This run uses the ASAP7 PDK with modified .lib files. The gates' delay, capacitance and power values were changed, so the results differ from those of the original ASAP7. The other PDK files (.lef, .gds, wire RC) are unchanged.

===== config.mk =====
export PLATFORM = asap7
export DESIGN_NAME = doa_frame_avg
export DESIGN_NICKNAME = d
export VERILOG_FILES = /design/src/rtl/doa_frame_avg.sv
export SDC_FILE = /design/constraint.sdc
export NUM_CORES = 1
export LEC_CHECK = 0
export CAP_MARGIN = 25
export CORE_UTILIZATION = 51
export CORNER = WC
export DETAILED_ROUTE_END_ITERATION = 10
export DONT_BUFFER_PORTS = 1
export GPL_TIMING_DRIVEN = 0
export HOLD_SLACK_MARGIN = 8.0
export PLACE_DENSITY = 0.7
export SETUP_SLACK_MARGIN = 5.0
export SYNTH_ARGS = -nofsm -noshare
export SYNTH_HDL_FRONTEND = slang
export SYNTH_SLANG_ARGS = --single-unit
export WC_NLDM_LIB_FILES = /design/modified/asap7sc7p5t_AO_RVT_SS_nldm_211120.lib /design/modified/asap7sc7p5t_INVBUF_RVT_SS_nldm_220122.lib /design/modified/asap7sc7p5t_OA_RVT_SS_nldm_211120.lib /design/modified/asap7sc7p5t_SIMPLE_RVT_SS_nldm_211120.lib /design/modified/asap7sc7p5t_SEQ_RVT_SS_nldm_220123.lib

===== constraint.sdc =====
# times in ps, capacitances in fF
create_clock -name clock -period 1720 [get_ports clock]
set_input_delay 172 -clock clock [delete_from_list [all_inputs] [get_ports clock]]
set_output_delay 172 -clock clock [all_outputs]
set_load 5 [all_outputs]

===== src/rtl/doa_frame_avg.sv =====
// doa_frame_avg: frame averager placed behind the vectoring-mode CORDIC.
// Aligns the sample strobe with the CORDIC outputs, accumulates 2^LOG2N
// accepted samples and reports peak magnitude, mean magnitude and a
// wrap-safe circular mean angle once per frame.
// Optional feature macro: DOA_FRAME_AVG_THRESH_EN (minimum-magnitude gate).
module doa_frame_avg #(
    parameter int LATENCY = 12,
    parameter int LOG2N   = 4
) (
    input  logic        clock,
    input  logic        reset,
    input  logic        in_valid,
    input  logic        frame_sync,
    input  logic [15:0] mag,
    input  logic [15:0] ang,
    input  logic [15:0] thresh,
    output logic        out_valid,
    output logic [15:0] mag_peak,
    output logic [15:0] mag_mean,
    output logic [15:0] ang_mean
);

    localparam int SW = 16 + LOG2N;
    localparam int CW = LOG2N + 1;
    localparam logic [CW-1:0] LAST_COUNT = CW'((1 << LOG2N) - 1);

    typedef enum logic [1:0] {
        IDLE  = 2'd0,
        ACCUM = 2'd1,
        DONE  = 2'd2
    } state_t;

    state_t state;
    state_t state_next;

    logic [LATENCY-1:0] vdly;
    logic               v_al;
    logic [15:0]        mag_c;
    logic               accept;

    // The angle sum holds a two's-complement value; its top 16 bits are the
    // arithmetic right shift by LOG2N, truncated to 16 bits.
    logic [15:0]        ref_ang;
    logic [SW-1:0]      ang_sum;
    logic [SW-1:0]      mag_sum;
    logic [15:0]        peak;
    logic [CW-1:0]      count;

    logic [15:0]        diff;
    logic [SW-1:0]      ang_sum_nx;
    logic [SW-1:0]      mag_sum_nx;
    logic [15:0]        peak_nx;

    logic               start_frame;
    logic               accum_en;
    logic               complete;
    logic               clear_frame;

    // Strobe delay line matching the CORDIC pipeline depth; frame_sync leaves it alone.
    generate
        if (LATENCY == 1) begin : g_dly_single
            always_ff @(posedge clock) begin
                if (!reset) begin
                    vdly <= '0;
                end else begin
                    vdly <= in_valid;
                end
            end
        end else begin : g_dly_multi
            always_ff @(posedge clock) begin
                if (!reset) begin
                    vdly <= '0;
                end else begin
                    vdly <= {vdly[LATENCY-2:0], in_valid};
                end
            end
        end
    endgenerate

    assign v_al  = vdly[LATENCY-1];

    // A negative CORDIC magnitude can only be rounding noise, so it counts as zero.
    assign mag_c = mag[15] ? 16'h0000 : mag;

`ifdef DOA_FRAME_AVG_THRESH_EN
    assign accept = v_al && (mag_c >= thresh);
`else
    logic unused_thresh;
    assign unused_thresh = ^thresh;
    assign accept        = v_al;
`endif

    // Angle offsets are taken relative to the frame's first angle so that the
    // sum never straddles the +/-180 degree seam when samples cluster.
    assign diff       = ang - ref_ang;
    assign ang_sum_nx = ang_sum + {{LOG2N{diff[15]}}, diff};
    assign mag_sum_nx = mag_sum + {{LOG2N{1'b0}}, mag_c};
    assign peak_nx    = (mag_c > peak) ? mag_c : peak;

    // State register.
    always_ff @(posedge clock) begin
        if (!reset) begin
            state <= IDLE;
        end else begin
            state <= state_next;
        end
    end

    // Next-state and control decode; frame_sync overrides everything except the
    // pulse already being shown, and a coincident sample opens the new frame.
    always_comb begin
        state_next  = state;
        start_frame = 1'b0;
        accum_en    = 1'b0;
        complete    = 1'b0;
        clear_frame = 1'b0;
        out_valid   = 1'b0;
        case (state)
            IDLE: begin
                if (accept) begin
                    start_frame = 1'b1;
                    state_next  = ACCUM;
                end
            end
            ACCUM: begin
                if (accept) begin
                    accum_en = 1'b1;
                    if (count == LAST_COUNT) begin
                        complete   = 1'b1;
                        state_next = DONE;
                    end
                end
            end
            DONE: begin
                out_valid = 1'b1;
                if (accept) begin
                    start_frame = 1'b1;
                    state_next  = ACCUM;
                end else begin
                    state_next  = IDLE;
                end
            end
            default: begin
                state_next = IDLE;
            end
        endcase
        if (frame_sync) begin
            accum_en    = 1'b0;
            complete    = 1'b0;
            clear_frame = 1'b1;
            start_frame = accept;
            state_next  = accept ? ACCUM : IDLE;
        end
    end

    // Frame accumulators: a new frame seeds from the sample, otherwise accumulate or clear.
    always_ff @(posedge clock) begin
        if (!reset) begin
            ref_ang <= '0;
            ang_sum <= '0;
            mag_sum <= '0;
            peak    <= '0;
            count   <= '0;
        end else if (start_frame) begin
            ref_ang <= ang;
            ang_sum <= '0;
            mag_sum <= {{LOG2N{1'b0}}, mag_c};
            peak    <= mag_c;
            count   <= CW'(1);
        end else if (accum_en) begin
            ang_sum <= ang_sum_nx;
            mag_sum <= mag_sum_nx;
            peak    <= peak_nx;
            count   <= count + CW'(1);
        end else if (clear_frame) begin
            ang_sum <= '0;
            mag_sum <= '0;
            count   <= '0;
        end
    end

    // Results are captured from the completing sample so they are stable while out_valid is high.
    always_ff @(posedge clock) begin
        if (!reset) begin
            mag_peak <= '0;
            mag_mean <= '0;
            ang_mean <= '0;
        end else if (complete) begin
            mag_peak <= peak_nx;
            mag_mean <= mag_sum_nx[SW-1:LOG2N];
            ang_mean <= ref_ang + ang_sum_nx[SW-1:LOG2N];
        end
    end

endmodule


===== asap7_excerpts/config.mk =====
# Excerpt of asap7/config.mk
# A value set with ?= is a default, which the design's own settings replace.
export DONT_USE_CELLS          = *x1p*_ASAP7* *xp*_ASAP7*
export DONT_USE_CELLS          += SDF* ICG*
export PLACE_DENSITY ?= 0.60
export MIN_ROUTING_LAYER       ?= M2
export MIN_CLK_ROUTING_LAYER   ?= M4
export MAX_ROUTING_LAYER       ?= M7

===== asap7_excerpts/tech.lef =====
# Excerpt of asap7/lef/asap7_tech_1x_201209.lef
LAYER M2
  TYPE ROUTING ;
  DIRECTION HORIZONTAL ;
  WIDTH 0.018 ;
  PITCH 0.045 0.036 ;
END M2
LAYER M3
  TYPE ROUTING ;
  DIRECTION VERTICAL ;
  PITCH 0.036 ;
  WIDTH 0.018 ;
END M3
LAYER M4
  TYPE ROUTING ;
  DIRECTION HORIZONTAL ;
  PITCH 0.048 ;
  WIDTH 0.024 ;
END M4
LAYER M5
  TYPE ROUTING ;
  DIRECTION VERTICAL ;
  PITCH 0.048 ;
  WIDTH 0.024 ;
END M5
LAYER M6
  TYPE ROUTING ;
  DIRECTION HORIZONTAL ;
  PITCH 0.064 ;
  WIDTH 0.032 ;
END M6
LAYER M7
  TYPE ROUTING ;
  DIRECTION VERTICAL ;
  PITCH 0.064 ;
  WIDTH 0.032 ;
  TYPE ROUTING ;
  DIRECTION VERTICAL ;
END M7
# Excerpt of asap7/lef/asap7sc7p5t_28_R_1x_220121a.lef
SITE asap7sc7p5t
  CLASS CORE ;
  SIZE 0.054 BY 0.270 ;
END asap7sc7p5t

===== asap7_excerpts/setRC.tcl =====
# Excerpt of asap7/setRC.tcl
# Resistance in kohm and capacitance in fF, per um of wire. Final timing uses extracted values instead.
set_layer_rc -layer M2 -resistance 4.62311E-02 -capacitance 1.84542E-01
set_layer_rc -layer M3 -resistance 3.63251E-02 -capacitance 1.53955E-01
set_layer_rc -layer M4 -resistance 2.03083E-02 -capacitance 1.89434E-01
set_layer_rc -layer M5 -resistance 1.93005E-02 -capacitance 1.71593E-01
set_layer_rc -layer M6 -resistance 1.18619E-02 -capacitance 1.76146E-01
set_layer_rc -layer M7 -resistance 1.25311E-02 -capacitance 1.47030E-01
set_wire_rc -signal -resistance 3.23151E-02 -capacitance 1.73323E-01
set_wire_rc -clock -resistance 5.13971E-02 -capacitance 1.44549E-01

===== asap7_excerpts/modified/cells.lib =====
/* modified .lib (not the original values) */
/* Excerpt of the modified library that the flow read. Cells: for some kinds of gate, the type with
   the most total area after synthesis (run 1). It also covers part of the worst setup path after
   layout (run 1). Delay tables are given for some arcs of that path, cut to the rows and columns
   near its slews and loads. Where several tables fit an arc's edges, the slowest sets its delay;
   tables that set no delay on this path are left out. Further tables are examples, with their first
   few index points only. All files have the units and conditions of the first. Everything else is
   left out. */
/* /design/modified/asap7sc7p5t_AO_RVT_SS_nldm_211120.lib (modified) */
library (asap7sc7p5t_AO_RVT_SS_nldm_211120) {
  delay_model : table_lookup;
  capacitive_load_unit (1,ff);
  leakage_power_unit : "1pW";
  time_unit : "1ps";
  voltage_unit : "1V";
  nom_voltage : 0.63;
  lu_table_template (delay_template_7x7_x1) {
    variable_1 : input_net_transition;
    variable_2 : total_output_net_capacitance;
  }
  cell (AO21x1_ASAP7_75t_R) {
    area : 0.08748;
    leakage_power () {
      value : 1531.75;
    }
    pin (Y) {
      direction : output;
      function : "(A1 * A2) + (B)";
      timing () {
        related_pin : "A2";
        timing_sense : positive_unate;
        timing_type : combinational;
        cell_rise (delay_template_7x7_x1) {
          index_1 ("5, 10, 20, 40");
          index_2 ("0.72, 1.44");
          values ( \
            "26.4227, 32.0735", \
            "28.0244, 33.6606", \
            "31.5625, 37.1868", \
            "37.5846, 43.261" \
          );
        }
      }
    }
    pin (A1) {
      direction : input;
      capacitance : 0.391025;
      rise_capacitance : 0.391025;
      fall_capacitance : 0.385366;
    }
    pin (A2) {
      direction : input;
      capacitance : 0.401472;
      rise_capacitance : 0.401291;
      fall_capacitance : 0.401472;
    }
    pin (B) {
      direction : input;
      capacitance : 0.402147;
      rise_capacitance : 0.399259;
      fall_capacitance : 0.402147;
    }
  }
}
/* /design/modified/asap7sc7p5t_INVBUF_RVT_SS_nldm_220122.lib (modified) */
library (asap7sc7p5t_INVBUF_RVT_SS_nldm_211120) {
  lu_table_template (delay_template_7x7_x1) {
    variable_1 : input_net_transition;
    variable_2 : total_output_net_capacitance;
  }
  cell (BUFx2_ASAP7_75t_R) {
    area : 0.0729;
    leakage_power () {
      value : 2904.29;
    }
    pin (Y) {
      direction : output;
      function : "A";
    }
    pin (A) {
      direction : input;
      capacitance : 0.440655;
      rise_capacitance : 0.440655;
      fall_capacitance : 0.440546;
    }
  }
  cell (BUFx6f_ASAP7_75t_R) {
    area : 0.1458;
    pin (Y) {
      direction : output;
      function : "A";
      timing () {
        related_pin : "A";
        timing_sense : positive_unate;
        timing_type : combinational;
        cell_rise (delay_template_7x7_x1) {
          index_1 ("10, 20, 40");
          index_2 ("2.88, 5.76");
          values ( \
            "32.98, 38.6429", \
            "38.3527, 43.8744", \
            "48.0386, 53.5251" \
          );
        }
      }
    }
    pin (A) {
      direction : input;
      capacitance : 0.973739;
      rise_capacitance : 0.973739;
      fall_capacitance : 0.972677;
    }
  }
  cell (INVx1_ASAP7_75t_R) {
    area : 0.04374;
    leakage_power () {
      value : 954.663;
    }
    pin (Y) {
      direction : output;
      function : "!A";
      timing () {
        related_pin : "A";
        timing_sense : negative_unate;
        timing_type : combinational;
        cell_rise (delay_template_7x7_x1) {
          index_1 ("80, 160, 320");
          index_2 ("1.44, 2.88");
          values ( \
            "57.6024, 79.8784", \
            "76.5776, 107.703", \
            "101.125, 143.371" \
          );
        }
      }
    }
    pin (A) {
      direction : input;
      capacitance : 0.44565;
      rise_capacitance : 0.44565;
      fall_capacitance : 0.445146;
    }
  }
}
/* /design/modified/asap7sc7p5t_OA_RVT_SS_nldm_211120.lib (modified) */
library (asap7sc7p5t_OA_RVT_SS_nldm_211120) {
  lu_table_template (delay_template_7x7_x1) {
    variable_1 : input_net_transition;
    variable_2 : total_output_net_capacitance;
  }
  power_lut_template (power_template_7x7_x1) {
    variable_1 : input_transition_time;
    variable_2 : total_output_net_capacitance;
  }
  cell (OA211x2_ASAP7_75t_R) {
    area : 0.11664;
    leakage_power () {
      value : 3389.53;
    }
    pin (Y) {
      direction : output;
      function : "(A1 * B * C) + (A2 * B * C)";
      internal_power () {
        related_pin : "C";
        when : "(!A1 * A2 * B)";
        rise_power (power_template_7x7_x1) {
          index_1 ("5, 10");
          index_2 ("1.44, 2.88, 5.76");
          values ( \
            "0.162951, 0.167221, 0.173292", \
            "0.162184, 0.166467, 0.172595" \
          );
        }
      }
    }
    pin (A1) {
      direction : input;
      capacitance : 0.312237;
      rise_capacitance : 0.310537;
      fall_capacitance : 0.312237;
    }
    pin (A2) {
      direction : input;
      capacitance : 0.332168;
      rise_capacitance : 0.332168;
      fall_capacitance : 0.331858;
    }
    pin (B) {
      direction : input;
      capacitance : 0.25181;
      rise_capacitance : 0.25181;
      fall_capacitance : 0.248355;
    }
    pin (C) {
      direction : input;
      capacitance : 0.258858;
      rise_capacitance : 0.258858;
      fall_capacitance : 0.254106;
    }
  }
  cell (OA21x2_ASAP7_75t_R) {
    area : 0.10206;
    pin (Y) {
      direction : output;
      function : "(A1 * B) + (A2 * B)";
      timing () {
        related_pin : "A2";
        timing_sense : positive_unate;
        timing_type : combinational;
        cell_rise (delay_template_7x7_x1) {
          index_1 ("40, 80");
          index_2 ("1.44, 2.88");
          values ( \
            "65.1909, 74.3445", \
            "80.8168, 90.1342" \
          );
        }
      }
    }
    pin (A1) {
      direction : input;
      capacitance : 0.353973;
      rise_capacitance : 0.350748;
      fall_capacitance : 0.353973;
    }
    pin (A2) {
      direction : input;
      capacitance : 0.374618;
      rise_capacitance : 0.374618;
      fall_capacitance : 0.37408;
    }
    pin (B) {
      direction : input;
      capacitance : 0.36681;
      rise_capacitance : 0.36681;
      fall_capacitance : 0.362627;
    }
  }
}
/* /design/modified/asap7sc7p5t_SIMPLE_RVT_SS_nldm_211120.lib (modified) */
library (asap7sc7p5t_SIMPLE_RVT_SS_nldm_211120) {
  lu_table_template (delay_template_7x7_x1) {
    variable_1 : input_net_transition;
    variable_2 : total_output_net_capacitance;
  }
  power_lut_template (power_template_7x7_x1) {
    variable_1 : input_transition_time;
    variable_2 : total_output_net_capacitance;
  }
  cell (AND2x2_ASAP7_75t_R) {
    area : 0.08748;
    leakage_power () {
      value : 3726.46;
    }
    pin (Y) {
      direction : output;
      function : "(A * B)";
    }
    pin (A) {
      direction : input;
      capacitance : 0.434071;
      rise_capacitance : 0.434071;
      fall_capacitance : 0.424039;
    }
    pin (B) {
      direction : input;
      capacitance : 0.475676;
      rise_capacitance : 0.475191;
      fall_capacitance : 0.475676;
    }
  }
  cell (AND4x1_ASAP7_75t_R) {
    area : 0.10206;
    pin (Y) {
      direction : output;
      function : "(A * B * C * D)";
      timing () {
        related_pin : "D";
        timing_sense : positive_unate;
        timing_type : combinational;
        cell_fall (delay_template_7x7_x1) {
          index_1 ("5, 10, 20, 40");
          index_2 ("1.44, 2.88");
          values ( \
            "34.1427, 43.3877", \
            "36.4236, 45.6866", \
            "40.8346, 50.0821", \
            "49.2034, 58.46" \
          );
        }
      }
    }
    pin (A) {
      direction : input;
      capacitance : 0.536469;
      rise_capacitance : 0.535831;
      fall_capacitance : 0.536469;
    }
    pin (B) {
      direction : input;
      capacitance : 0.495613;
      rise_capacitance : 0.495613;
      fall_capacitance : 0.487068;
    }
    pin (C) {
      direction : input;
      capacitance : 0.49209;
      rise_capacitance : 0.49209;
      fall_capacitance : 0.482059;
    }
    pin (D) {
      direction : input;
      capacitance : 0.510687;
      rise_capacitance : 0.510687;
      fall_capacitance : 0.499358;
    }
  }
  cell (FAx1_ASAP7_75t_R) {
    area : 0.20412;
    pin (CON) {
      direction : output;
      function : "(!A * !B) + (!A * !CI) + (!B * !CI)";
      timing () {
        related_pin : "CI";
        timing_sense : negative_unate;
        timing_type : combinational;
        when : "(!A * B)";
        cell_rise (delay_template_7x7_x1) {
          index_1 ("20, 40, 80");
          index_2 ("1.44, 2.88, 5.76");
          values ( \
            "52.3361, 75.8429, 122.342", \
            "59.901, 83.6466, 129.974", \
            "75.7793, 99.2717, 146.04" \
          );
        }
      }
    }
    pin (SN) {
      direction : output;
      function : "(A * B * !CI) + (A * !B * CI) + (!A * B * CI) + (!A * !B * !CI)";
    }
    pin (A) {
      direction : input;
      capacitance : 1.26106;
      rise_capacitance : 1.26106;
      fall_capacitance : 1.25859;
    }
    pin (B) {
      direction : input;
      capacitance : 1.37983;
      rise_capacitance : 1.37906;
      fall_capacitance : 1.37983;
    }
    pin (CI) {
      direction : input;
      capacitance : 1.04707;
      rise_capacitance : 1.04363;
      fall_capacitance : 1.04707;
    }
  }
  cell (MAJx2_ASAP7_75t_R) {
    area : 0.13122;
    leakage_power () {
      value : 4251.23;
    }
    pin (Y) {
      direction : output;
      function : "(A * B) + (A * C) + (B * C)";
    }
    pin (A) {
      direction : input;
      capacitance : 0.41691;
      rise_capacitance : 0.416695;
      fall_capacitance : 0.41691;
    }
    pin (B) {
      direction : input;
      capacitance : 0.784672;
      rise_capacitance : 0.778373;
      fall_capacitance : 0.784672;
    }
    pin (C) {
      direction : input;
      capacitance : 0.661966;
      rise_capacitance : 0.661966;
      fall_capacitance : 0.660686;
    }
  }
  cell (NAND2x1_ASAP7_75t_R) {
    area : 0.08748;
    leakage_power () {
      value : 1223.88;
    }
    pin (Y) {
      direction : output;
      function : "(!A) + (!B)";
      timing () {
        related_pin : "A";
        timing_sense : negative_unate;
        timing_type : combinational;
        cell_rise (delay_template_7x7_x1) {
          index_1 ("5, 10");
          index_2 ("0.72, 1.44");
          values ( \
            "15.2472, 20.0818", \
            "16.9219, 21.7981" \
          );
        }
      }
    }
    pin (A) {
      direction : input;
      capacitance : 0.684425;
      rise_capacitance : 0.684425;
      fall_capacitance : 0.660391;
    }
    pin (B) {
      direction : input;
      capacitance : 0.684089;
      rise_capacitance : 0.68402;
      fall_capacitance : 0.684089;
    }
  }
  cell (NOR2x1_ASAP7_75t_R) {
    area : 0.08748;
    leakage_power () {
      value : 1149.65;
    }
    pin (Y) {
      direction : output;
      function : "(!A * !B)";
      timing () {
        related_pin : "A";
        timing_sense : negative_unate;
        timing_type : combinational;
        cell_rise (delay_template_7x7_x1) {
          index_1 ("5, 10");
          index_2 ("0.72, 1.44, 2.88");
          values ( \
            "21.6143, 28.8219, 43.0799", \
            "24.144, 31.4052, 45.7217" \
          );
        }
      }
    }
    pin (A) {
      direction : input;
      capacitance : 0.714556;
      rise_capacitance : 0.69395;
      fall_capacitance : 0.714556;
    }
    pin (B) {
      direction : input;
      capacitance : 0.726297;
      rise_capacitance : 0.726297;
      fall_capacitance : 0.724988;
    }
  }
  cell (OR3x1_ASAP7_75t_R) {
    area : 0.08748;
    leakage_power () {
      value : 1394.02;
    }
    pin (Y) {
      direction : output;
      function : "(A) + (B) + (C)";
      timing () {
        related_pin : "B";
        timing_sense : positive_unate;
        timing_type : combinational;
        cell_rise (delay_template_7x7_x1) {
          index_1 ("40, 80, 160, 320");
          index_2 ("0.72, 1.44");
          values ( \
            "27.3596, 31.7524", \
            "34.3139, 38.7133", \
            "43.7176, 48.2688", \
            "55.8584, 60.9111" \
          );
        }
      }
    }
    pin (A) {
      direction : input;
      capacitance : 0.42836;
      rise_capacitance : 0.42836;
      fall_capacitance : 0.427782;
    }
    pin (B) {
      direction : input;
      capacitance : 0.398504;
      rise_capacitance : 0.393361;
      fall_capacitance : 0.398504;
    }
    pin (C) {
      direction : input;
      capacitance : 0.398911;
      rise_capacitance : 0.391942;
      fall_capacitance : 0.398911;
    }
  }
  cell (XNOR2x2_ASAP7_75t_R) {
    area : 0.16038;
    leakage_power () {
      value : 5346.33;
    }
    pin (Y) {
      direction : output;
      function : "(A * B) + (!A * !B)";
      timing () {
        related_pin : "B";
        timing_sense : negative_unate;
        timing_type : combinational;
        when : "!A";
        cell_fall (delay_template_7x7_x1) {
          index_1 ("5, 10, 20");
          index_2 ("1.44, 2.88");
          values ( \
            "58.4909, 64.8831", \
            "60.3423, 66.737", \
            "63.7847, 70.1664" \
          );
        }
      }
      internal_power () {
        related_pin : "B";
        when : "!A";
        rise_power (power_template_7x7_x1) {
          index_1 ("5, 10");
          index_2 ("1.44, 2.88, 5.76");
          values ( \
            "0.277066, 0.281019, 0.284845", \
            "0.27453, 0.2784, 0.282241" \
          );
        }
      }
    }
    pin (A) {
      direction : input;
      capacitance : 0.748819;
      rise_capacitance : 0.748143;
      fall_capacitance : 0.748819;
    }
    pin (B) {
      direction : input;
      capacitance : 0.712797;
      rise_capacitance : 0.712797;
      fall_capacitance : 0.642128;
    }
  }
}
/* /design/modified/asap7sc7p5t_SEQ_RVT_SS_nldm_220123.lib (modified) */
library (asap7sc7p5t_SEQ_RVT_SS_nldm_220123) {
  lu_table_template (delay_template_7x7) {
    variable_1 : input_net_transition;
    variable_2 : total_output_net_capacitance;
  }
  power_lut_template (passive_power_template_7x1) {
    variable_1 : input_transition_time;
  }
  cell (DFFHQNx1_ASAP7_75t_R) {
    area : 0.2916;
    leakage_power () {
      value : 3368.62;
    }
    pin (QN) {
      direction : output;
      function : "IQN";
      timing () {
        related_pin : "CLK";
        timing_sense : non_unate;
        timing_type : rising_edge;
        cell_rise (delay_template_7x7) {
          index_1 ("20, 40, 80");
          index_2 ("2.88, 5.76");
          values ( \
            "139.897, 171.149", \
            "149.958, 181.204", \
            "165.295, 196.544" \
          );
        }
      }
    }
    pin (CLK) {
      direction : input;
      capacitance : 0.37071;
      rise_capacitance : 0.370651;
      fall_capacitance : 0.37071;
      internal_power () {
        when : "(!D * !QN)";
        fall_power (passive_power_template_7x1) {
          index_1 ("5, 10");
          values ( \
            "0.302372, 0.300963" \
          );
        }
      }
    }
    pin (D) {
      direction : input;
      capacitance : 0.435523;
      rise_capacitance : 0.435523;
      fall_capacitance : 0.430485;
    }
    ff (IQN,IQNN) {
      clocked_on : "CLK";
      next_state : "!D";
    }
  }
}

Results with the modified .lib:
; ---- Yosys cells after proc, flatten, opt, wreduce, memory -nomap -nowiden
; Index checks and enable logic that the tools add are counted.
[classes]
reduce_logical = 7
n_addsub = 5
mux = 28
n_lt_le_gt_ge = 1
n_eq_ne = 6
bitwise_logic = 1
[op_table]
columns = cell, n
row1 = two-way mux 16 bit, 4
row2 = two-way mux 20 bit, 3
row3 = adder 20 x 15 -> 20 bit, 1
row4 = adder 20 bit, 1
row5 = adder 16 bit, 1
row6 = > comparator 15 x 16 -> 1 bit, 1
row7 = subtractor 16 bit, 1
row8 = two-way mux 15 bit, 1
row9 = two-way mux 1 bit, 13
row10 = two-way mux 5 bit, 2
row11 = "inequality test 3 bit, second input constant", 3
row12 = two-way mux 2 bit, 4
row13 = case mux 2 bit (3 select lines), 1
row14 = "adder 5 x 1 -> 5 bit, second input constant", 1
row15 = "equality test 5 x 4 -> 1 bit, second input constant", 1
row16 = nonzero test 2 bit, 2
row17 = OR reduction 2 bit, 2
row18 = AND reduction 3 bit, 1
row19 = nonzero test 3 bit, 1
row20 = "equality test 2 x 1 -> 1 bit, second input constant", 1
row21 = "equality test 2 bit, second input constant", 1
row22 = logical NOT 2 bit, 1
row23 = inverter 1 bit, 1
[word_totals]
inputBits = 52
out_inout_bits = 49
register_bits = 139
word_cells = 60

; ---- Longest topological paths before layout
; Gate-level depths: netlist (run 1).
[logic_depth]
word_depth = 5
ltp_mapped = 25
ltp_nobuf = 24

; ---- Least setup slack after synthesis (run 1)
; Ideal clock, no wire load.
[synth_path]
path_kind = input to register
from = input ang[0]
to = register ang_mean[13]
slack_ps = 190.5
required_time_ps = 1678.7
cell_stages = 24
path_buffers = 1
setup_ps = 41.3
arrival_time_ps = 1488.2
cell_sequence = NOR2x1 > FAx1 > FAx1 > INVx1 > FAx1 > OR3x1 > AO21x1 > AO32x1 > AND2x2 > XNOR2x2 > FAx1 > FAx1 > INVx1 > AOI221x1 > OR4x1 > OR4x1 > AND4x1 > AND3x1 > OR3x1 > OA211x2 > OA211x2 > XNOR2x1 > OA21x2 > BUFx6f
[synth_via]
elab_chain_cells = 3
[synth_rtl]
columns = item, line
row1 = "start, declared", 15  ; input logic [15:0] ang,
row2 = subtractor 16 bit, 95  ; assign diff = ang - ref_ang;
row3 = adder 20 bit, 96  ; assign ang_sum_nx = ang_sum + {{LOG2N{diff[15]}}, diff};
row4 = adder 16 bit, 191  ; ang_mean <= ref_ang + ang_sum_nx[SW-1:LOG2N];
row5 = "end signal, assigned", 191
row6 = "end, declared", 20  ; output logic [15:0] ang_mean
; No other way between the ends.
; A chain may end at the register's enable or synchronous reset.

; ---- Worst setup path in the final report (run 1)
[layout_path]
from = register ref_ang[1]
to = register ang_mean[13]
[layout_via]
elab_chain_cells = 3
[layout_rtl]
columns = item, line
row1 = "start, declared", 43  ; logic [15:0] ref_ang;
row2 = "start signal, assigned", 165  ; ref_ang <= ang;
row3 = subtractor 16 bit, 95
row4 = adder 20 bit, 96
row5 = adder 16 bit *, 191
; Mark *: on every way between the ends. The rest lies on a longest branch, timed or not.

; ---- Use of the excerpt's cells after synthesis (run 1)
[synth_cells_by_type]
columns = cell, n, area_um2
row1 = DFFHQNx1, 139, 40.532
row2 = XNOR2x2, 73, 11.708
row3 = OA211x2, 85, 9.914
row4 = AND2x2, 109, 9.535
row5 = BUFx2, 110, 8.019
row6 = AO21x1, 72, 6.299
row7 = MAJx2, 44, 5.774
row8 = NOR2x1, 63, 5.511
row9 = NAND2x1, 61, 5.336
row10 = INVx1, 118, 5.161
row11 = OR3x1, 50, 4.374
row12 = OA21x2, 29, 2.960
row13 = AND4x1, 22, 2.245
row14 = FAx1, 9, 1.837
row15 = BUFx6f, 4, 0.583
row16 = other types (29), 289, 38.856
row17 = total, 1277, 158.645

; ---- Cell delays on the worst setup path of the routed design (run 1)
; With extracted wires. A load is pins plus wire; the timer also models wire resistance, so a delay can differ from the table's value at that load.
[layout_launch]
path_kind = register to register
launch_clk_at_ps = 186.6
[layout_arcs]
columns = cell, pins, edge_in_out, wire_delay_in_ps, input_slew_ps, fanout, load_cap_fF, cell_delay_ps
row1 = DFFHQNx1, CLK->QN, rise->rise, 0.0, 38.5, 4, 3.19, 152.4
row2 = INVx1, A->Y, rise->fall, 0.4, 94.6, 2, 1.95, 62.1
row3 = FAx1, B->CON, fall->rise, 0.1, 68.5, 4, 2.84, 98.0
row4 = FAx1, CON->SN, rise->fall, 0.0, 144.0, 1, 1.64, 67.9
row5 = FAx1, B->CON, fall->rise, 0.1, 106.3, 2, 1.35, 85.6
row6 = INVx1, A->Y, rise->fall, 0.1, 109.0, 1, 1.12, 51.8
row7 = FAx1, CI->CON, fall->rise, 0.1, 56.4, 5, 3.20, 95.1
row8 = OR3x1, B->Y, rise->rise, 0.4, 154.5, 1, 0.50, 41.7
row9 = AO21x1, A2->Y, rise->rise, 0.0, 14.4, 1, 0.49, 27.7
row10 = AO32x1, A3->Y, rise->rise, 0.0, 15.0, 2, 1.35, 44.0
row11 = AND2x2, A->Y, rise->rise, 0.2, 32.5, 1, 0.77, 40.7
row12 = XNOR2x2, B->Y, rise->fall, 0.1, 17.5, 2, 2.53, 67.6
row13 = [... 2 more ...], --, --, --, --, --, --, --
row14 = INVx1, A->Y, fall->rise, 0.0, 89.0, 2, 1.75, 64.7
row15 = AOI221x1, A2->Y, rise->fall, 0.1, 78.9, 1, 0.45, 38.9
row16 = OR4x1, C->Y, fall->fall, 0.0, 52.7, 3, 1.92, 64.9
row17 = OR4x1, B->Y, fall->fall, 0.3, 31.5, 1, 0.64, 50.9
row18 = AND4x1, D->Y, fall->fall, 0.1, 19.3, 3, 2.47, 46.9
row19 = AND3x1, B->Y, fall->fall, 0.5, 38.4, 1, 0.49, 38.5
row20 = OR3x1, B->Y, fall->fall, 0.0, 13.4, 2, 1.17, 41.9
row21 = OA211x2, A1->Y, fall->fall, 0.2, 20.6, 3, 2.42, 90.2
row22 = OA211x2, A1->Y, fall->fall, 0.2, 47.3, 1, 1.28, 92.6
row23 = XNOR2x1, B->Y, fall->rise, 0.1, 37.0, 1, 1.19, 29.1
row24 = OA21x2, A2->Y, rise->rise, 0.3, 42.2, 1, 1.02, 63.3
row25 = BUFx6f, A->Y, rise->rise, 0.1, 31.2, 1, 0.46, 39.1
[layout_capture]
arrival_time_ps = 1820.3
required_time_ps = 1877.3
slack_ps = 57.0

Results with the modified .lib:
==> metrics.yaml, run 1 <==
detailed_routing:
  drt_iter0_markers: 359
  ant_nets: 0
  drc: 0
  vias: 11600
  wl_per_cell_um: 2.41
  first_pass_iters: 4
  vias_per_cell: 8.07
  wirelength_mm: 3.47
grt:
  grt_pass1_wl_mm: 5.31
  grt_max_degree: 19
  grt.overflow.total: 0
  grt_pass1_vias: 10200
  grt_usage_pct: 10.8
clock_network:
  clk_latency_ps: 188
  clk_pin_slew_ps: 39
  htree_levels: 4
  cts.sinks: 139
  cts_tree: "built"
  cts_buffers: 17
  root_buffer: "BUFx4"
  cts_buffer_depth: 2
critical_path:
  path_common_cell: "FAx1"
  cp-startpoint: "ref_ang[1]"
  r2r_cells: 24
  r2r_setup_slack_ps: 57
  r2r_end: "ang_mean[13]"
  critPathTopFamily: "adder cells"
  required_ps: 1877
  rr_startpoint: "ref_ang[1]"
  cp_cell_sequence: "INVx1 -> FAx1 -> FAx1 -> INVx1 -> FAx1 -> OR3x1 -> AO21x1 -> AO32x1 -> AND2x2 -> XNOR2x2 -> FAx1 -> FAx1 -> INVx1 -> AOI221x1 -> OR4x1 -> OR4x1 -> AND4x1 -> AND3x1 -> OR3x1 -> OA211x2 -> OA211x2 -> XNOR2x1 -> OA21x2 -> BUFx6f"
  slowest_delay_ps: 166
  path_buf_inv: 4
  critPathMaxFanout: 5
  cp.depth: 24
  endpoint_kind: "register"
  critPathKind: "reg -> reg"
  arrival_ps: 1820
  cp-start-kind: "register"
  cp-endpoint: "ang_mean[13]"
  slowest_stage: "FAx1"
timing:
  timing.slew.headroom_pct: 45.6
  tightest_slew_ps: 174
  timing.fmax_mhz: 601
  finalHoldViolCount: 0
  final.setup.tns_ps: 0
  final.setup_skew_ps: 13.3
  fin_crit_sh_pct: 96.7
  grt_setup_unrepaired: "no"
  finalMaxSlewViolations: 0
  finalWorstSetupSlack_ps: 57.0
  hold_ws_ps: 24.4
  min_period_ps: 1663
  setup_violations: 0
hold_path:
  hp-class: "in -> reg"
  hold_depth: 3
floorplanning:
  io_pins: 101
  core_area_um2: 309
  dieArea_um2: 386
  die_h_um: 19.6
  rows: 65
  initial_core_util_pct: 51.3
  fp.dieW_um: 19.6
outcome:
  status: "completed"
power_and_ir_drop:
  finalPower_w: 0.000147
  ir_worst_vdd_v: 0.000526
  p_per_area_nw_per_um2: 865
  p_leak_nw: 3090
layout:
  fillers: 1629
  drive_gt1_share_pct: 45.3
  areaGrowthSynthToFinish_pct: 7.46
  final_cell_mix: "DFFHQNx1, INVx1, BUFx2"
  mostFrequentLayoutCell: "DFFHQNx1"
  n_antenna_cell: 0
  instances_no_fill: 1443
  finalNetCount: 1361
synth:
  mappedNetlistArea_um2: 159
  syn_avg_cell_area_um2: 0.124
  ys_seq_area_share_pct: 25.5
  synth.distinct_cells: 44
  synth_top_area_share_pct: 25.5
  ys_ff_latch: 139
  synth_warnings: 1
  syn_inst: 1277
  synth_top_cell_by_area: "DFFHQNx1"
  ys_top_cells_by_area: "DFFHQNx1, XNOR2x2, OA211x2"
  synth_fp_nets: 1338
placement:
  dp_hpwl_mm: 2.69
  place_congestion: 0.571
  portBuffers: 0
  dp_slack_ps: 59.4
  dp_cells: 1407
run:
  cap_viol_max_count: 0
-- final cells by class --
type | count | area [µm²] | share of cell area, %
tap | 130 | 3.79 | 2.22
inverter | 118 | 5.16 | 3.03
clock inverter | 15 | 4.36 | 2.56
clock buffer | 17 | 3.37 | 1.98
sequential | 139 | 40.5 | 23.8
timing repair buffer | 4 | 0.321 | 0.188
buffer | 119 | 9.04 | 5.30
multi-input combinational | 901 | 104 | 61.0
-- power breakdown --
part	switching, W	leakage (nW)	internal (W)
logic	0.0000113	2560	0.0000104
registers	0.0000000325	373	0.0000501
clock network	0.0000355	165	0.0000369
total	0.0000469	3090	0.0000975
-- worst min-delay path by stage --
stage                     startpoint          to
final                     frame_sync  ang_sum[8]
after global routing      frame_sync  ang_sum[8]
after CTS                   in_valid     vdly[0]
after detailed placement     vdly[8]     vdly[9]
after global placement       vdly[6]     vdly[7]
after floorplan              vdly[9]    vdly[10]
-- registers in the layout (all words and copies together) (netlist names) --
signal    count
state         2
mag_peak     16
vdly         12
count         5
mag_mean     16
ang_sum      20
ref_ang      16
ang_mean     16
peak         16
mag_sum      20
-- cell usage after synthesis (all sizes together) --
cell,instances
DFFHQN,139
BUF,119
INV,118
AND2,110
OA211,85
XNOR2,76
AO21,73
NOR2,63
NAND2,61
OR3,50
AND3,45
MAJ,44
XOR2,36
OA21,29
OR2,26
AND4,22
AOI211,19
OR4,19
OAI21,17
OAI22,15
AOI21,13
AO222,11
AO211,10
AO32,10
AO221,9
AO22,9
FA,9
NAND3,9
OR5,6
AOI22,5
NOR3,4
OA222,4
AO31,3
AOI221,3
OA22,3
OA221,2
OA31,1
-- through the flow --
step,util [%],cell area [µm²]
after global placement,52.6,162
final,55.2,170
after detailed placement,52.6,162
after CTS,55.1,170
after floorplan,-,159
after global routing,55.2,170
-- timing repair --
| action | 4_1_cts | 5_1_grt |
|---|---|---|
| hold buffers | 1 | 1 |
| setup endpoints to repair | 0 | 2 |
| hold endpoints to repair | 1 | 1 |
| gates resized for setup | 0 | 0 |
| setup buffers | 0 | 2 |
-- per-layer routing --
metal | GRT usage (%) | wire length (µm)
M2 | 26.4 | 1420
M4 | 2.74 | 327
M5 | 2.32 | 81
M6 | 0 | 0
M7 | 0 | 0
M3 | 21.2 | 1640
-- kinds of logic (layout without fill, tap and decap cells) --
logic type	Yosys count	after routing	synth area share, %
XOR/XNOR	112	112	11.4
flip-flops	139	139	25.5
AND/OR/NAND/NOR	415	415	24.1
AO/OA/AOI/OAI	321	321	25.3
adder cells (fa/ha/maj)	53	53	4.80
buffers and inverters	237	273	8.95
-- worst min-delay path: cells and delay by family --
| kind | cells | cell delay, ps |
|---|---|---|
| AO/OA/AOI/OAI | 1 | 38 |
| AND/OR/NAND/NOR | 2 | 34 |
Power figures use the tool's default switching activity.
==> run 2, diff against run 1 <==
clock period = 1547 ps   (was 1720 ps; I/O delays follow)
Results with the modified .lib:
==> run 2 against run 1 <==
Against the previous run:
- first-iteration DRC count fell by 18%
- hold slack gained 0.33 ps
- clock skew is 0.25 ps lower
- non-clock buffer count up 7
- cell count is 0.49% higher
- largest cell class unchanged
- utilization is 0.19 points higher
- fmax is 11% higher
- sequential cell count stayed put
- routed wire length rose by 0.37%
==> metrics.yaml, run 2 (synthesis gave the netlist of run 1 again) <==
outcome:
  status: "completed"
grt:
  grt_pass1_wl_mm: 5.33
  m3_usage_pct: 21.2
  top_usage_layer: "M2"
  grt_pass1_vias: 10300
  use_m4_pct: 2.70
  grt.overflow.total: 0
  grt_max_degree: 19
  groute.layer.m2.usage_pct: 26.5
  grt_usage_pct: 10.8
timing:
  timing.slew.headroom_pct: 45.7
  finalWorstSetupSlack_ps: 53.1
  fin_crit_sh_pct: 96.6
  min_period_ps: 1494
  tightest_slew_ps: 174
  timing.fmax_mhz: 669
  finalMaxSlewViolations: 0
  finalHoldViolCount: 0
  final.setup_skew_ps: 13.0
  setup_violations: 0
detailed_routing:
  wl_per_cell_um: 2.40
  drt_iter0_markers: 295
  ant_nets: 0
  wirelength_mm: 3.49
  drc: 0
  vias_per_cell: 8.04
  vias: 11700
  first_pass_iters: 4
layout:
  instances_no_fill: 1450
  final_cell_mix: "DFFHQNx1, INVx1, BUFx2"
  fin_util_pct: 55.4
  finalNetCount: 1368
  areaGrowthSynthToFinish_pct: 7.84
  mostFrequentLayoutCell: "DFFHQNx1"
  fillers: 1624
  drive_gt1_share_pct: 45.8
  largest_registers: "ang_sum (20), mag_sum (20)"
  n_antenna_cell: 0
floorplanning:
  die_h_um: 19.6
  dieArea_um2: 386
  core_area_um2: 309
  fp.dieW_um: 19.6
  initial_core_util_pct: 51.3
  rows: 65
  io_pins: 101
clock_network:
  clk_pin_slew_ps: 37
  cts_buffer_depth: 2
  root_buffer: "BUFx4"
  cts_buffers: 17
  cts_tree: "built"
  htree_levels: 4
  clk_latency_ps: 187
  cts.sinks: 139
power_and_ir_drop:
  ir_worst_vdd_v: 0.000583
  p_per_area_nw_per_um2: 957
  p_leak_nw: 3110
critical_path:
  cp-start-kind: "register"
  endpoint_kind: "register"
  required_ps: 1699
  arrival_ps: 1646
  critPathMaxFanout: 5
  r2r_setup_slack_ps: 53
  critPathKind: "reg -> reg"
placement:
  dp_cells: 1407
  portBuffers: 0
  place_congestion: 0.571
  dp_hpwl_mm: 2.69
  dp_slack_ps: -114
run:
  cap_viol_max_count: 0
hold_path:
  hp-class: "in -> reg"
## run 2: changes by cell type in the layout (fill, tap and decap cells not counted)
cell    delta
AND4x2     +1
AND4x1     -1
BUFx3      +9
INVx2      +1
BUFx2      -1
INVx1      -1
BUFx6f     -1
## run 2: final timing paths
| path | start | endpoint | cells past startpoint |
|---|---|---|---|
| worst max register to register | ref_ang[0] | ang_mean[13] | 23 |
| worst max-delay path | ref_ang[0] | ang_mean[13] | 23 |
| worst min register to register | vdly[0] | vdly[1] | 1 |
| worst min-delay path | frame_sync | ang_sum[3] | 2 |
## run 2: routing by layer
layer	wire (µm)	vias up
M1	-	4456
M2	1440	6496
M3	1660	618
M4	307	88
M5	80	0
M6	0	0
M7	0	-
## run 2: power breakdown
group          total (W)  switching, W  leakage (nW)  internal [W]
logic          0.0000268     0.0000126          2580     0.0000116
registers      0.0000562  0.0000000360           373     0.0000558
clock network  0.0000807     0.0000395           165     0.0000410
total           0.000164     0.0000521          3110      0.000108
## run 2: repair_timing
action | 4_1_cts | 5_1_grt
resized for setup | 1 | 1
hold buffers | 3 | 0
pin swaps | 5 | 14
endpoints found under the setup margin | 7 | 5
endpoints found under the hold margin | 2 | 0
setup buffers | 6 | 5
## run 2: through the flow
step	hold WS, ps	area (µm²)	power (W)	setup TNS [ps]
6_report	24.7	171	0.000164	0
5_1_grt	10.6	171	0.000169	-0.759
4_1_cts	15.9	171	0.000164	0
3_5_place_dp	111	162	0.0000850	-470
3_3_place_gp	112	162	0.0000848	-432
2_1_floorplan	110	159	0.0000818	0
## run 2: critical path, cell delays in order (launching register included)
cell and delay [ps]:
DFFHQNx1 132, NOR2x1 52, FAx1 121, FAx1 70, INVx1 54, FAx1 89
OR3x1 42, AO21x1 28, AO32x1 44, AND2x2 41, XNOR2x2 67, FAx1 55
FAx1 60, BUFx3 65, AND2x2 39, OR4x1 59, OR4x1 50, AND4x2 43
AND3x1 33, OR3x1 41, OA211x2 89, OA211x2 95, XNOR2x1 29, OA21x2 60
## run 2: area by class of cell
type	count	area, µm²	area share, %
multi-input cells	901	104	60.7
flip-flops and latches	139	40.5	23.7
plain buffers	116	8.75	5.11
inverters	118	5.18	3.03
clock inverters	15	4.36	2.55
well taps	130	3.79	2.22
clock buffers	17	3.37	1.97
repair buffers	14	1.18	0.690
==> run 3, diff against run 2 <==
ABC_AREA = 1   (was unset)
CORE_UTILIZATION = 50   (was 51)
GPL_TIMING_DRIVEN = unset   (was 0)
PLACE_DENSITY = 0.69   (was 0.7)
Results with the modified .lib:
==> run 3 against run 2 <==
Against the previous run:
- power up 1.7%
- die area up 8.9%
- sequential share of layout area down 0.93 points
- utilization down 2.9 points
- highest routed layer is now M7
- sequential cell count unchanged
- fmax up 17%
- synthesized area up 7.8%
- count of clock-buffer cells in the layout up 4
- combinational power up 23%
==> metrics.yaml, run 3 <==
synth:
  synth_common_cells: "NAND2x1, INVx1, AOI21x1, DFFHQNx1, OA21x2"
  yosys.area_share.simple_pct: 35.1
  syn_avg_cell_area_um2: 0.113
  synthFlopType: "DFFHQNx1"
  ys_ff_latch: 139
  synth_fp_nets: 1578
  async_flop_share_pct: 0
  synth_top_cell_by_area: "DFFHQNx1"
  synth_comb_area_leader: "simple AND/OR/NAND/NOR gates"
  synth_top_area_share_pct: 23.7
  synth_compound_area_share_pct: 24.3
  synth_warnings: 1
  synth.distinct_cells: 39
  yosys.cell_count.top_type: "NAND2x1"
  mappedNetlistArea_um2: 171
  ys_seq_area_share_pct: 23.7
  ys_top_cells_by_area: "DFFHQNx1, NAND2x1, AOI21x1"
  syn_inst: 1517
  synth-xor-area-share_pct: 5.25
  synthAdderAreaFrac_pct: 1.46
critical_path:
  critPathMaxFanout: 4
  required_ps: 1702
  slowest_stage: "DFFHQNx1"
  critPathTopFamily: "adder cells"
  cp_cell_sequence: "INVx1 -> FAx1 -> FAx1 -> INVx1 -> FAx1 -> INVx1 -> NAND3x1 -> OAI21x1 -> XOR2x2 -> FAx1 -> FAx1 -> INVx1 -> FAx1 -> INVx1 -> NAND2x1 -> AOI21x1 -> NAND3x1 -> NAND2x1 -> NAND2x1 -> NAND2x1 -> OR2x2 -> AOI21x1"
  endpoint_kind: "register"
  cp-start-kind: "register"
  slowest_delay_ps: 160
  path_buf_inv: 5
  path_common_cell: "FAx1"
  arrival_ps: 1431
  critPathKind: "reg -> reg"
timing:
  final.setup_skew_ps: 13.9
  setup_violations: 0
  final.setup.tns_ps: 0
  tightest_slew_ps: 244
  fin_crit_sh_pct: 82.5
  finalMaxSlewViolations: 0
  grt_setup_unrepaired: "no"
  timing.slew.headroom_pct: 23.8
  timing.fmax_mhz: 784
  min_period_ps: 1276
  finalHoldViolCount: 0
power_and_ir_drop:
  pwr-share-seq_pct: 33.8
  power.net_switching_w: 0.0000518
  p_per_area_nw_per_um2: 935
  power_frac_comb_pct: 19.9
  ir_worst_vdd_v: 0.000515
  p_int_w: 0.000112
  p_sw_share_pct: 31.1
  finalPower_w: 0.000166
  p_leak_nw: 2710
  clock_power_share_pct: 46.3
detailed_routing:
  drc: 0
  wl_per_cell_um: 2.11
  drt_iter0_markers: 145
  first_pass_iters: 3
  wirelength_mm: 3.47
  vias: 11900
  vias_per_cell: 7.19
  ant_nets: 0
clock_network:
  cts.sinks: 139
  cts_tree: "built"
  htree_levels: 4
  cts_buffers: 17
  postCtsSetupBuffers: 0
  clk_latency_ps: 192
  cts_buffer_depth: 2
  root_buffer: "BUFx4"
  clk_pin_slew_ps: 36
floorplanning:
  die_h_um: 20.5
  rows: 68
  fp.dieW_um: 20.5
  dieArea_um2: 420
  core_area_um2: 339
  io_pins: 101
  initial_core_util_pct: 50.4
placement:
  dp_hpwl_mm: 2.58
  portBuffers: 0
  place_congestion: 0.585
grt:
  grt_pass1_wl_mm: 5.41
  grt.overflow.total: 0
  grt_max_degree: 40
  groute.layer.m2.usage_pct: 24.5
  top_usage_layer: "M2"
  use_m4_pct: 3.43
  grt_usage_pct: 10.2
  grt_pass1_vias: 10900
  m3_usage_pct: 19.9
layout:
  finalNetCount: 1561
  areaGrowthSynthToFinish_pct: 4.12
  mostFrequentLayoutCell: "NAND2x1"
  largest_registers: "ang_sum (20), mag_sum (20)"
  n_antenna_cell: 0
  drive_gt1_share_pct: 24.9
  final_cell_mix: "NAND2x1, INVx1, AOI21x1"
run:
  cap_viol_max_count: 0
hold_path:
  hp-class: "in -> reg"
outcome:
  status: "completed"
==> run 3: changes by cell type after synthesis, moves of 20 or more <==
cell | before | now
XNOR2x2 | 73 | 11
INVx1 | 118 | 230
AND3x1 | 44 | 7
NAND2x1 | 61 | 280
BUFx2 | 110 | 87
OA21x2 | 29 | 100
AND4x1 | 22 | 2
NAND3x1 | 9 | 77
AOI21x1 | 13 | 148
AND2x2 | 109 | 43
OA211x2 | 85 | 4
MAJx2 | 44 | 5
NAND2x2 | 0 | 25
==> run 3: path summary, 6_finish.rpt <==
| kind | start | to | slack, ps | depth (start not counted) |
|---|---|---|---|---|
| worst max register to register | ref_ang[1] | ang_mean[14] | 271 | 22 |
| worst min register to register | vdly[7] | vdly[8] | 104 | 1 |
| worst max-delay path | ref_ang[1] | ang_mean[14] | 271 | 22 |
| worst min-delay path | reset | mag_sum[11] | 28 | 2 |
==> run 3: cell families (layout without fill, tap and decap cells) <==
logic type | Yosys count | in the layout
buffers and inverters | 325 | 320
AND/OR/NAND/NOR | 599 | 599
AO/OA/AOI/OAI | 384 | 384
flip-flops | 139 | 139
adder cells (fa/ha/maj) | 14 | 14
XOR/XNOR | 56 | 56
==> run 3: through the flow <==
stage | util, % | hold slack (ps) | instance area, µm² | setup WS, ps | instances
after global placement | 49.8 | 106 | 169 | 279 | 1571
after CTS | 52.1 | 8.79 | 177 | 265 | 1630
after global routing | 52.5 | 18.6 | 178 | 182 | 1648
after floorplan | - | 102 | 171 | 371 | 1517
after detailed placement | 49.8 | 108 | 169 | 276 | 1571
final | 52.5 | 28.2 | 178 | 271 | 1648
==> run 3: cell type report <==
| cell class | instances | area, µm² |
|---|---|---|
| clock buffer | 21 | 4.11 |
| clock inverter | 10 | 1.63 |
| fill | 1792 | 161 |
| inverter | 233 | 10.5 |
| multi-input combinational | 1053 | 113 |
| sequential | 139 | 40.5 |
| tap | 136 | 3.97 |
| timing repair buffer | 56 | 4.23 |
==> run 3: layer usage <==
metal,vias up,routed length (µm)
M7,-,5
M2,6483,1400
M6,2,0
M3,550,1620
M1,4745,-
M5,2,78
M4,71,366
==> run 3: timing repair <==
action / 4_1_cts / 5_1_grt
hold buffers: 28 / 18
endpoints found under the hold margin: 40 / 19
gates resized for setup: 0 / 0
==> run 3: power groups by stage <==
stage | registers, W | logic [W] | clock network, W
6_report | 0.0000563 | 0.0000330 | 0.0000771
5_1_grt | 0.0000562 | 0.0000349 | 0.0000809
3_5_place_dp | 0.0000586 | 0.0000311 | 0
4_1_cts | 0.0000562 | 0.0000325 | 0.0000778
2_1_floorplan | 0.0000586 | 0.0000287 | 0
3_3_place_gp | 0.0000586 | 0.0000308 | 0
